--- src/rtl/alu_pkg.sv ---
// rtl/alu_pkg.sv - shared encodings for the execute stage: alu_op, ALU operation codes, funct3.
package alu_pkg;

  typedef enum logic [1:0] {
    ALUOP_MEM    = 2'b00,
    ALUOP_BRANCH = 2'b01,
    ALUOP_RTYPE  = 2'b10,
    ALUOP_ADD    = 2'b11
  } alu_op_e;

  localparam logic [3:0] ALU_AND  = 4'b0000;
  localparam logic [3:0] ALU_OR   = 4'b0001;
  localparam logic [3:0] ALU_ADD  = 4'b0010;
  localparam logic [3:0] ALU_XOR  = 4'b0011;
  localparam logic [3:0] ALU_SLL  = 4'b0100;
  localparam logic [3:0] ALU_SRL  = 4'b0101;
  localparam logic [3:0] ALU_SUB  = 4'b0110;
  localparam logic [3:0] ALU_SLT  = 4'b0111;
  localparam logic [3:0] ALU_SRA  = 4'b1000;
  localparam logic [3:0] ALU_SLTU = 4'b1001;

  localparam logic [2:0] F3_ADD_SUB = 3'b000;
  localparam logic [2:0] F3_SLL     = 3'b001;
  localparam logic [2:0] F3_SLT     = 3'b010;
  localparam logic [2:0] F3_SLTU    = 3'b011;
  localparam logic [2:0] F3_XOR     = 3'b100;
  localparam logic [2:0] F3_SR      = 3'b101;
  localparam logic [2:0] F3_OR      = 3'b110;
  localparam logic [2:0] F3_AND     = 3'b111;

endpackage

--- src/rtl/alu_op_decoder.sv ---
// rtl/alu_op_decoder.sv - combinational alu_op/funct7/funct3 to ALU operation decode.
// ALU_SHIFT_EN: decode SLL/SRL/SRA; otherwise funct3 001/101 fall back to ADD.
module alu_op_decoder
  import alu_pkg::*;
(
  input  logic [1:0] alu_op,
  input  logic [6:0] funct7,
  input  logic [2:0] funct3,
  output logic [3:0] alu_ctrl
);

  // Only funct7[5] distinguishes SUB/SRA from ADD/SRL.
  logic unused_funct7;
  assign unused_funct7 = ^{funct7[6], funct7[4:0]};

  always_comb begin
    alu_ctrl = ALU_ADD;
    case (alu_op)
      ALUOP_MEM:    alu_ctrl = ALU_ADD;
      ALUOP_BRANCH: alu_ctrl = ALU_SUB;
      ALUOP_RTYPE: begin
        case (funct3)
          F3_ADD_SUB: alu_ctrl = funct7[5] ? ALU_SUB : ALU_ADD;
          F3_AND:     alu_ctrl = ALU_AND;
          F3_OR:      alu_ctrl = ALU_OR;
          F3_XOR:     alu_ctrl = ALU_XOR;
          F3_SLT:     alu_ctrl = ALU_SLT;
          F3_SLTU:    alu_ctrl = ALU_SLTU;
`ifdef ALU_SHIFT_EN
          F3_SLL:     alu_ctrl = ALU_SLL;
          F3_SR:      alu_ctrl = funct7[5] ? ALU_SRA : ALU_SRL;
`endif
          default:    alu_ctrl = ALU_ADD;
        endcase
      end
      default:      alu_ctrl = ALU_ADD;
    endcase
  end

endmodule

--- src/rtl/alu_exec_unit.sv ---
// rtl/alu_exec_unit.sv - registered execute stage: decode, 64-bit ALU, branch select.
// ALU_SHIFT_EN: include the SLL/SRL/SRA shifter.
module alu_exec_unit
  import alu_pkg::*;
#(
  parameter int WIDTH = 64
) (
  input  logic             clk,
  input  logic             reset,
  input  logic [1:0]       alu_op,
  input  logic [6:0]       funct7,
  input  logic [2:0]       funct3,
  input  logic             branch,
  input  logic [WIDTH-1:0] input1,
  input  logic [WIDTH-1:0] input2,
  output logic [3:0]       alu_ctrl,
  output logic [WIDTH-1:0] result,
  output logic             zero,
  output logic             overflow,
  output logic [WIDTH:0]   r,
  output logic             pc_src
);

  logic [3:0]       ctrl_next;
  logic             is_sub;
  logic [WIDTH-1:0] b_op;
  logic [WIDTH:0]   add_full;
  logic [WIDTH-1:0] sum;
  logic             add_ovf;
  logic [WIDTH-1:0] result_next;
  logic             ovf_next;
  logic [WIDTH:0]   r_next;
  logic             zero_next;

  alu_op_decoder u_decoder (
    .alu_op   (alu_op),
    .funct7   (funct7),
    .funct3   (funct3),
    .alu_ctrl (ctrl_next)
  );

  // One adder serves ADD and SUB; SUB inverts input2 and injects the +1 as carry-in.
  assign is_sub   = (ctrl_next == ALU_SUB);
  assign b_op     = is_sub ? ~input2 : input2;
  assign add_full = {1'b0, input1} + {1'b0, b_op} + {{WIDTH{1'b0}}, is_sub};
  assign sum      = add_full[WIDTH-1:0];
  assign add_ovf  = (input1[WIDTH-1] == b_op[WIDTH-1]) && (sum[WIDTH-1] != input1[WIDTH-1]);

`ifdef ALU_SHIFT_EN
  logic [5:0] shamt;
  assign shamt = input2[5:0];
`endif

  always_comb begin
    result_next = '0;
    ovf_next    = 1'b0;
    case (ctrl_next)
      ALU_AND:  result_next = input1 & input2;
      ALU_OR:   result_next = input1 | input2;
      ALU_XOR:  result_next = input1 ^ input2;
      ALU_ADD,
      ALU_SUB: begin
        result_next = sum;
        ovf_next    = add_ovf;
      end
      ALU_SLT:  result_next = {{(WIDTH-1){1'b0}}, ($signed(input1) < $signed(input2))};
      ALU_SLTU: result_next = {{(WIDTH-1){1'b0}}, (input1 < input2)};
`ifdef ALU_SHIFT_EN
      ALU_SLL:  result_next = input1 << shamt;
      ALU_SRL:  result_next = input1 >> shamt;
      ALU_SRA:  result_next = $signed(input1) >>> shamt;
`endif
      default:  result_next = '0;
    endcase
  end

  always_comb begin
    r_next = {1'b0, result_next};
    if (ctrl_next == ALU_ADD || ctrl_next == ALU_SUB) begin
      r_next = add_full;
    end
  end

  assign zero_next = (result_next == '0);

  always_ff @(posedge clk or posedge reset) begin
    if (reset) begin
      alu_ctrl <= '0;
      result   <= '0;
      zero     <= 1'b0;
      overflow <= 1'b0;
      r        <= '0;
      pc_src   <= 1'b0;
    end else begin
      alu_ctrl <= ctrl_next;
      result   <= result_next;
      zero     <= zero_next;
      overflow <= ovf_next;
      r        <= r_next;
      pc_src   <= branch & zero_next;
    end
  end

endmodule

--- config.mk ---
export PLATFORM = asap7
export DESIGN_NAME = alu_exec_unit
export DESIGN_NICKNAME = d
export VERILOG_FILES = /design/src/rtl/alu_pkg.sv /design/src/rtl/alu_op_decoder.sv /design/src/rtl/alu_exec_unit.sv
export SDC_FILE = /design/constraint.sdc
export NUM_CORES = 1
export LEC_CHECK = 0
export CORE_ASPECT_RATIO = 0.7
export CORE_UTILIZATION = 56
export CORNER = BC
export CTS_CLUSTER_SIZE = 20
export DETAILED_ROUTE_END_ITERATION = 8
export DONT_BUFFER_PORTS = 1
export PLACE_DENSITY_LB_ADDON = 0.2
export SKIP_LAST_GASP = 1
export SYNTH_ARGS = -nofsm -noshare
export SYNTH_HDL_FRONTEND = slang
export SYNTH_HIERARCHICAL = 1
export SYNTH_MINIMUM_KEEP_SIZE = 0
export SYNTH_SLANG_ARGS = --single-unit
export TNS_END_PERCENT = 5
--- constraint.sdc ---
# times in ps, capacitances in fF
create_clock -name clk -period 670 [get_ports clk]
set_clock_uncertainty 10 [all_clocks]
set_input_delay 67 -clock clk [delete_from_list [all_inputs] [get_ports clk]]
set_output_delay 67 -clock clk [all_outputs]
set_load 1 [all_outputs]
==> flow_summary.ini, run 1 <==
[cts]
htree_levels = 3
clock_path_buffers = 2
cts_setup_buffers = 0
root_buffer = BUFx8
ctsHoldBuffers = 0
cts_resized = 0
cts_made_buffers = 9
clk_pin_slew_ps = 11
cts_sinks = 72
cts_tree = done

[synth]
yosys.area.top_type = XNOR2x2
syn_inst = 1979
synth_xor_area_share_pct = 16.3
synth_common_cells = 219 x INVx1, 213 x AND2x2, 192 x XNOR2x2
synth_flop_cell = DFFASRHQNx1
syn_area_um2 = 229
yosysMostFrequentCell = INVx1
synth_async_sr_flop_share_pct = 100
synth-seq-area-share_pct = 11.9
synth_adder_area_share_pct = 3.53
synth.avg_cell_area_um2 = 0.116
synth-compound-area-share_pct = 30.2
ys_seq_elements = 72
synth_comb_area_leader = compound AO/OA/AOI/OAI gates
synth_top_cell_area_share_pct = 13.5
yosys.area_share.simple_pct = 27.2
ys_types = 55
ys_warn_count = 33
yosys-top-cells-area = XNOR2x2 13%, DFFASRHQNx1 12%, AND2x2 8.1%

[pwr]
power_density_nw_per_um2 = 5190
switchingPower_uw = 501
leakage_uw = 0.147
irDropWorstVdd_uv = 2210
seq_power_share_pct = 19.3
switching_share_pct = 42.8
p_int_uw = 670
p_comb_share_pct = 67.3
p_clk_share_pct = 13.4

[critical_path]
critPathKind = primary input to register
worstPathArrival_ps = 583
worstPathRequired_ps = 690
crit_path_max_incr_delay_ps = 64
cp-start-kind = primary input
cp_cell_sequence = INVx1, OA211x2, NAND2x1, INVx2, OR4x1, BUFx3, XNOR2x2, AND2x2, AND2x2, AND3x1, AND3x1, AO32x1, OA21x2, OA31x2, AND5x2, AND5x1, AND5x2, AND5x2
cp-startpoint = alu_op[0]
worstSetupEndpointType = register
cpMostUsedCell = AND5x2
cp_num_cells = 18
cp_slowest_cell = OR4x1
cp_top_family = simple AND/OR/NAND/NOR gates
crit_end = pc_src
crit_fanout = 29
path_buf_inv = 3

[cells_and_area]
syn2layout_area_growth_pct = -1.45
finish.utilization_pct = 55.9
drive_gt1_share_pct = 40.7
antenna_cells = 0
nets = 2043

[drt]
drt_iter0_markers = 559
vias = 18800
wire_per_inst_um = 3.28
first_pass_iters = 4
vias_per_cell = 9.27
drt_wl_total_mm = 6.64
ant_nets = 0
drc = 0

[run_status]
status = finished clean

[timing]
drv_slew = 0
period_needed_ps = 563
hold_viol_final = 0
finalSetupViolCount = 0
fin_setup_tns_ps = 0
fin_crit_sh_pct = 84.0
rsz0062_at_grt = false
max_freq_mhz = 1780
slew_headroom_pct = 54.7
tightest_slew_ps = 145

[placed_design]
place.gp.congestion = 0.673
io_buffers = 0
dp_hpwl_mm = 5.59

[global_routing]
grtUsagem4_pct = 11.4
use_m2_pct = 39.5
globalRouteOverflowTotal = 0
grt_pass1_wl_mm = 9.51
grt_pass1_vias = 15900
track_usage_pct = 15.8
busiest_layer = M2
grt_max_degree = 55
grt_use_m3_pct = 23.3

[floorplanning]
start_util_pct = 56.8
die_w_um = 26.2
die_h_um = 18.9
rows = 62
die-area_um2 = 495
core_area_um2 = 403
io_pins = 279

[min_path]
hp-class = primary input to register

[job]
maxCapViolCount = 0
## layer usage
| layer | wire [µm] | vias to the layer above | part of all wire (%) |
|---|---|---|---|
| M3 | 2430 | 1828 | 37 |
| M1 | - | 6664 | - |
| M6 | 0 | 0 | 0 |
| M5 | 356 | 2 | 5.4 |
| M7 | 0 | - | 0 |
| M4 | 1470 | 248 | 22 |
| M2 | 2390 | 10000 | 36 |
## registers in the layout, indices dropped and copies added, names as in the netlist
signal and flops:
alu_ctrl 4, overflow 1, pc_src 1, r 14, result 51, zero 1
## placed cells by master, fill, tap and decap left out, types with 25 or more instances in the layout
master       count
OAI21x1         43
DFFASRHQNx1     72
INVx1          218
XNOR2x2        192
AOI21x1         64
AO21x1         124
AO221x1         40
AND4x1          59
OA211x2         49
MAJx2           60
AO31x2          26
AND5x1          25
XOR2x2          36
OA21x2          75
AND2x2         213
OR3x1           46
NOR2x1          52
NAND2x1         61
AND3x1         109
AO32x1          27
TIEHIx1         72
OR2x2           33
## logic make-up after synthesis
family / after synthesis
compound gates: 547
flops: 72
other cells: 1
simple gates: 656
xor+xnor: 232
buf+inv: 410
fa+ha+maj: 61
## cell type report
cell class / instances / area (µm²)
Fill cell: 2286 / 178
Timing Repair Buffer: 26 / 2.45
Inverter: 222 / 9.81
Multi-Input combinational cell: 1496 / 177
Tie cell: 72 / 3.15
Sequential cell: 72 / 27.3
Tap cell: 124 / 3.62
Clock buffer: 14 / 2.36
Clock inverter: 1 / 0.102
## power by group through the flow
stage                     clock network, µW  registers, µW  logic, µW
after floorplan                           0            229        767
after global placement                    0            230        773
after detailed placement                  0            230        780
after CTS                               159            227        780
after global routing                    165            229        817
final                                   157            226        788
## metrics by stage
stage               setup slack (ps)  total power (µW)  std cells  cell area (µm²)  hold slack, ps
detailed placement              69.2              1010       2012              223            60.2
global placement                72.2              1000       2012              223            60.0
finish                           107              1170       2027              225            12.2
CTS                              116              1170       2027              225            10.8
floorplan                       51.7               995       2050              232            56.3
global route                     100              1210       2027              225            8.34
## worst min-delay path by stage
stage          cells after the start          end      start
2_1_floorplan                      1  alu_ctrl[2]  alu_op[1]
3_3_place_gp                       1       pc_src     branch
3_5_place_dp                       1       pc_src     branch
4_1_cts                            1       pc_src     branch
5_1_grt                            1       pc_src     branch
6_report                           1       pc_src     branch
No activity file was read; power rests on OpenSTA's default activity.
==> run 2: changes to the inputs <==
- clock period: 670 -> 480 ps (I/O delays scaled with it)
==> flow_summary.ini, run 2 (synthesis results as in run 1) <==
[run_status]
status = finished clean

[job]
maxCapViolCount = 0

[drt]
drc = 0
drt_wl_total_mm = 6.93
top_layer = M7
wl_m4_mm = 1.68
ant_nets = 0
vias_per_cell = 8.62
vias = 20200
first_pass_iters = 4
drt_iter0_markers = 525
wl_m3_mm = 2.59
wirelength_m2_mm = 2.30
wire_per_inst_um = 2.95

[placed_design]
dp_hpwl_mm = 5.92
placed_area_um2 = 252
place.gp.congestion = 0.711
dp_slack_ps = -35.7
io_buffers = 0

[global_routing]
grt_pass1_wl_mm = 9.99
grt_max_degree = 53
grt_pass1_vias = 17500
track_usage_pct = 16.5
globalRouteOverflowTotal = 0

[critical_path]
worstPathRequired_ps = 499
crit_fanout = 9
worstSetupEndpointType = register
worstPathArrival_ps = 494
cp-start-kind = primary input
critPathKind = primary input to register
cp-startpoint = funct7[5]

[timing]
rsz0062_at_grt = false
fin_crit_sh_pct = 98.9
slew_headroom_pct = 39.7
finalSetupViolCount = 0
period_needed_ps = 475
tightest_slew_ps = 193
max_freq_mhz = 2110
hold_viol_final = 0
drv_slew = 0
layout_setup_ws_ps = 5.26
whs_ps = 4.87

[cells_and_area]
finish.utilization_pct = 63.1
antenna_cells = 0
regArea_um2 = 27.3
n_fill_cell = 2343
drive_gt1_share_pct = 49.3
syn2layout_area_growth_pct = 11.2
nets = 2362
largest_register = result
largest_reg_flops = 51
final_cell_mix = 321 x BUFx3, 216 x INVx1, 211 x AND2x2
largestRegisters = result: 51 flops, r: 14 flops, alu_ctrl: 4 flops
finish.instance_area_um2 = 255
layout_commonest_cell = BUFx3
multi_input_area_um2 = 177

[min_path]
whs_path_depth = 2
worstHoldEndpoint = overflow
min_from = input1[63]
hp-class = primary input to register

[cts]
root_buffer = BUFx8
clk_pin_slew_ps = 15
clock_path_buffers = 2
htree_levels = 3
cts_made_buffers = 9
cts_tree = done
cts_sinks = 72
cts_setup_buffers = 0

[floorplanning]
die_h_um = 18.9
start_util_pct = 56.8
rows = 62
die_w_um = 26.2
core_area_um2 = 403
die-area_um2 = 495
io_pins = 279

[pwr]
finalPower_uw = 1880
power_density_nw_per_um2 = 7390
irDropWorstVdd_uv = 3260
leakage_uw = 0.173
## run 2: cell count changes in the layout (fill, tap and decap cells not counted), sizes merged
cell | before | now
BUF | 40 | 356
INV | 223 | 226
## run 2: area by class of cell
type | count | share of cell area, %
inverters | 222 | 3.91
clock inverters | 4 | 0.137
clock buffers | 11 | 0.739
multi-input cells | 1496 | 69.5
repair buffers | 345 | 12.4
tie cells | 72 | 1.24
flip-flops and latches | 72 | 10.7
well taps | 124 | 1.42
## run 2: where the power goes
group / internal, µW / switching [µW] / leakage, µW
Combinational: 716 / 647 / 0.163
Sequential: 296 / 20.0 / 0.00835
Clock: 106 / 94.2 / 0.00190
## run 2: worst max-delay path, stage by stage
cell,delay (ps)
NOR2x1,6
OR5x1,36
OAI21x1,11
INVx1,11
OR4x1,34
BUFx6f,20
BUFx3,18
AND4x1,14
OR3x1,21
AO221x1,35
AO21x1,20
AO21x2,26
AO221x1,30
AO221x1,27
XOR2x2,21
AOI22x1,17
AND5x1,35
AND5x2,29
AND5x2,23
## run 2: per-stage QoR
step	setup TNS (ps)	cells
finish	0	2346
global route	0	2346
CTS	0	2347
detailed placement	-69.9	2331
global placement	-60.4	2331
floorplan	-141	2050
## run 2: layer usage
| metal | vias to the layer above | track usage (%) |
|---|---|---|
| M3 | 2034 | 25.4 |
| M2 | 10600 | 39.2 |
| M6 | 4 | 0 |
| M7 | - | 0.159 |
| M4 | 289 | 13.3 |
| M1 | 7306 | - |
| M5 | 18 | 4.78 |
## run 2: timing repair
action / in CTS / in global routing
endpoints found under the setup margin: 0 / 2
hold buffers: 1 / 0
gates resized for setup: 0 / 2
endpoints found under the hold margin: 1 / 0
## run 2: how the worst max path moves through the flow
stage	to	slack, ps	cells after the start
after detailed placement	pc_src	-36	19
final	pc_src	5	19
after floorplan	pc_src	-67	25
after CTS	pc_src	9	19
after global routing	pc_src	3	19
after global placement	pc_src	-31	19
==> run 3: changes to the inputs <==
- CAP_MARGIN: unset -> 10
- RECOVER_POWER: unset -> 100
==> flow_summary.ini, run 3 (synthesis results as in run 1) <==
[drt]
drt_wl_total_mm = 6.93
drt_iter0_markers = 471
vias_per_cell = 8.65
drc = 0
first_pass_iters = 4
vias = 20300
wire_per_inst_um = 2.96
ant_nets = 0

[cts]
clk_pin_slew_ps = 14
clock_path_buffers = 2
cts_tree = done
root_buffer = BUFx8
htree_levels = 3
cts_sinks = 72
cts_made_buffers = 9

[critical_path]
worstPathRequired_ps = 499
crit_fanout = 39
cp_cell_sequence = NOR2x1, OR5x1, OAI21x1, INVx1, OR4x1, BUFx5, AO21x1, AO32x1, BUFx3, AO31x2, AO21x1, AO221x1, AO221x1, XOR2x2, AOI22x1, AND5x1, AND5x2, AND5x2
cp_slowest_cell = AND5x1
crit_path_max_incr_delay_ps = 36
critPathKind = primary input to register
worstPathArrival_ps = 497
cp_top_family = compound AO/OA/AOI/OAI gates
cp_num_cells = 18
cp-start-kind = primary input
path_buf_inv = 3
worstSetupEndpointType = register

[cells_and_area]
largest_register = result
antenna_cells = 0
largestRegisters = result: 51 flops, r: 14 flops, alu_ctrl: 4 flops
n_fill_cell = 2374
largest_reg_flops = 51
final_cell_mix = 270 x BUFx3, 217 x INVx1, 211 x AND2x2
layout_commonest_cell = BUFx3
nets = 2362
syn2layout_area_growth_pct = 10.9
drive_gt1_share_pct = 49.3

[timing]
whs_ps = 5.01
period_needed_ps = 478
finalSetupViolCount = 0
hold_viol_final = 0
fin_crit_sh_pct = 99.6
rsz0062_at_grt = false
tightest_slew_ps = 336
max_freq_mhz = 2090
drv_slew = 53
slew_headroom_pct = -4.94

[job]
maxCapViolCount = 1

[floorplanning]
rows = 62
die_w_um = 26.2
io_pins = 279
die-area_um2 = 495
die_h_um = 18.9
start_util_pct = 56.8
core_area_um2 = 403

[global_routing]
grtUsagem4_pct = 13.3
busiest_layer = M2
grt_max_degree = 53
grt_pass1_vias = 17500
grt_use_m3_pct = 25.4
grt_pass1_wl_mm = 9.99
track_usage_pct = 16.5
use_m2_pct = 39.2
globalRouteOverflowTotal = 0

[pwr]
leakage_uw = 0.172
irDropWorstVdd_uv = 3240
finalPower_uw = 1870
power_density_nw_per_um2 = 7350

[min_path]
whs_path_depth = 2
hp-class = primary input to register

[placed_design]
io_buffers = 0
dp_hpwl_mm = 5.92
place.gp.congestion = 0.711

[run_status]
status = finished, violations left
violations = capacitance limit, slew limit
run 3: report_power, final:
group          internal (µW)  switching (µW)
registers                297            20.0
clock network            106            94.0
logic                    703             646
run 3: path summary, 6_finish.rpt:
check | start | to
max | funct7[5] | pc_src
min | input1[63] | overflow
max in group asynchronous | reset | alu_ctrl[2]
min in group asynchronous | reset | r[9]
run 3: routing by layer:
| metal | vias up | wire length (µm) |
|---|---|---|
| M6 | 4 | 13 |
| M7 | - | 10 |
| M5 | 20 | 339 |
| M1 | 7305 | - |
| M3 | 2037 | 2590 |
| M2 | 10600 | 2300 |
| M4 | 291 | 1680 |
run 3: repair_timing:
| item | in CTS | in global routing |
|---|---|---|
| endpoints found under the setup margin | 0 | 2 |
| hold buffers | 1 | 0 |
| setup buffers | 0 | 0 |
| resized for setup | 0 | 2 |
| endpoints found under the hold margin | 1 | 0 |
run 3: stage by stage:
step,cell area (µm²),worst slack (ps),std cells,setup TNS [ps],util (%)
floorplan,233,-67.4,2050,-141,-
global placement,252,-30.9,2331,-60.4,62.6
detailed placement,252,-35.7,2331,-69.9,62.6
CTS,255,9.25,2347,0,63.1
global route,254,4.64,2346,0,62.9
finish,254,1.74,2346,0,62.9
run 3: final cells by class:
cell class | count | area, µm² | area share (%)
Tap cell | 124 | 3.62 | 1.42
Sequential cell | 72 | 27.3 | 10.8
Clock inverter | 4 | 0.350 | 0.138
Multi-Input combinational cell | 1496 | 177 | 69.7
Inverter | 222 | 9.93 | 3.91
Tie cell | 72 | 3.15 | 1.24
Clock buffer | 11 | 1.88 | 0.741
Timing Repair Buffer | 345 | 30.7 | 12.1
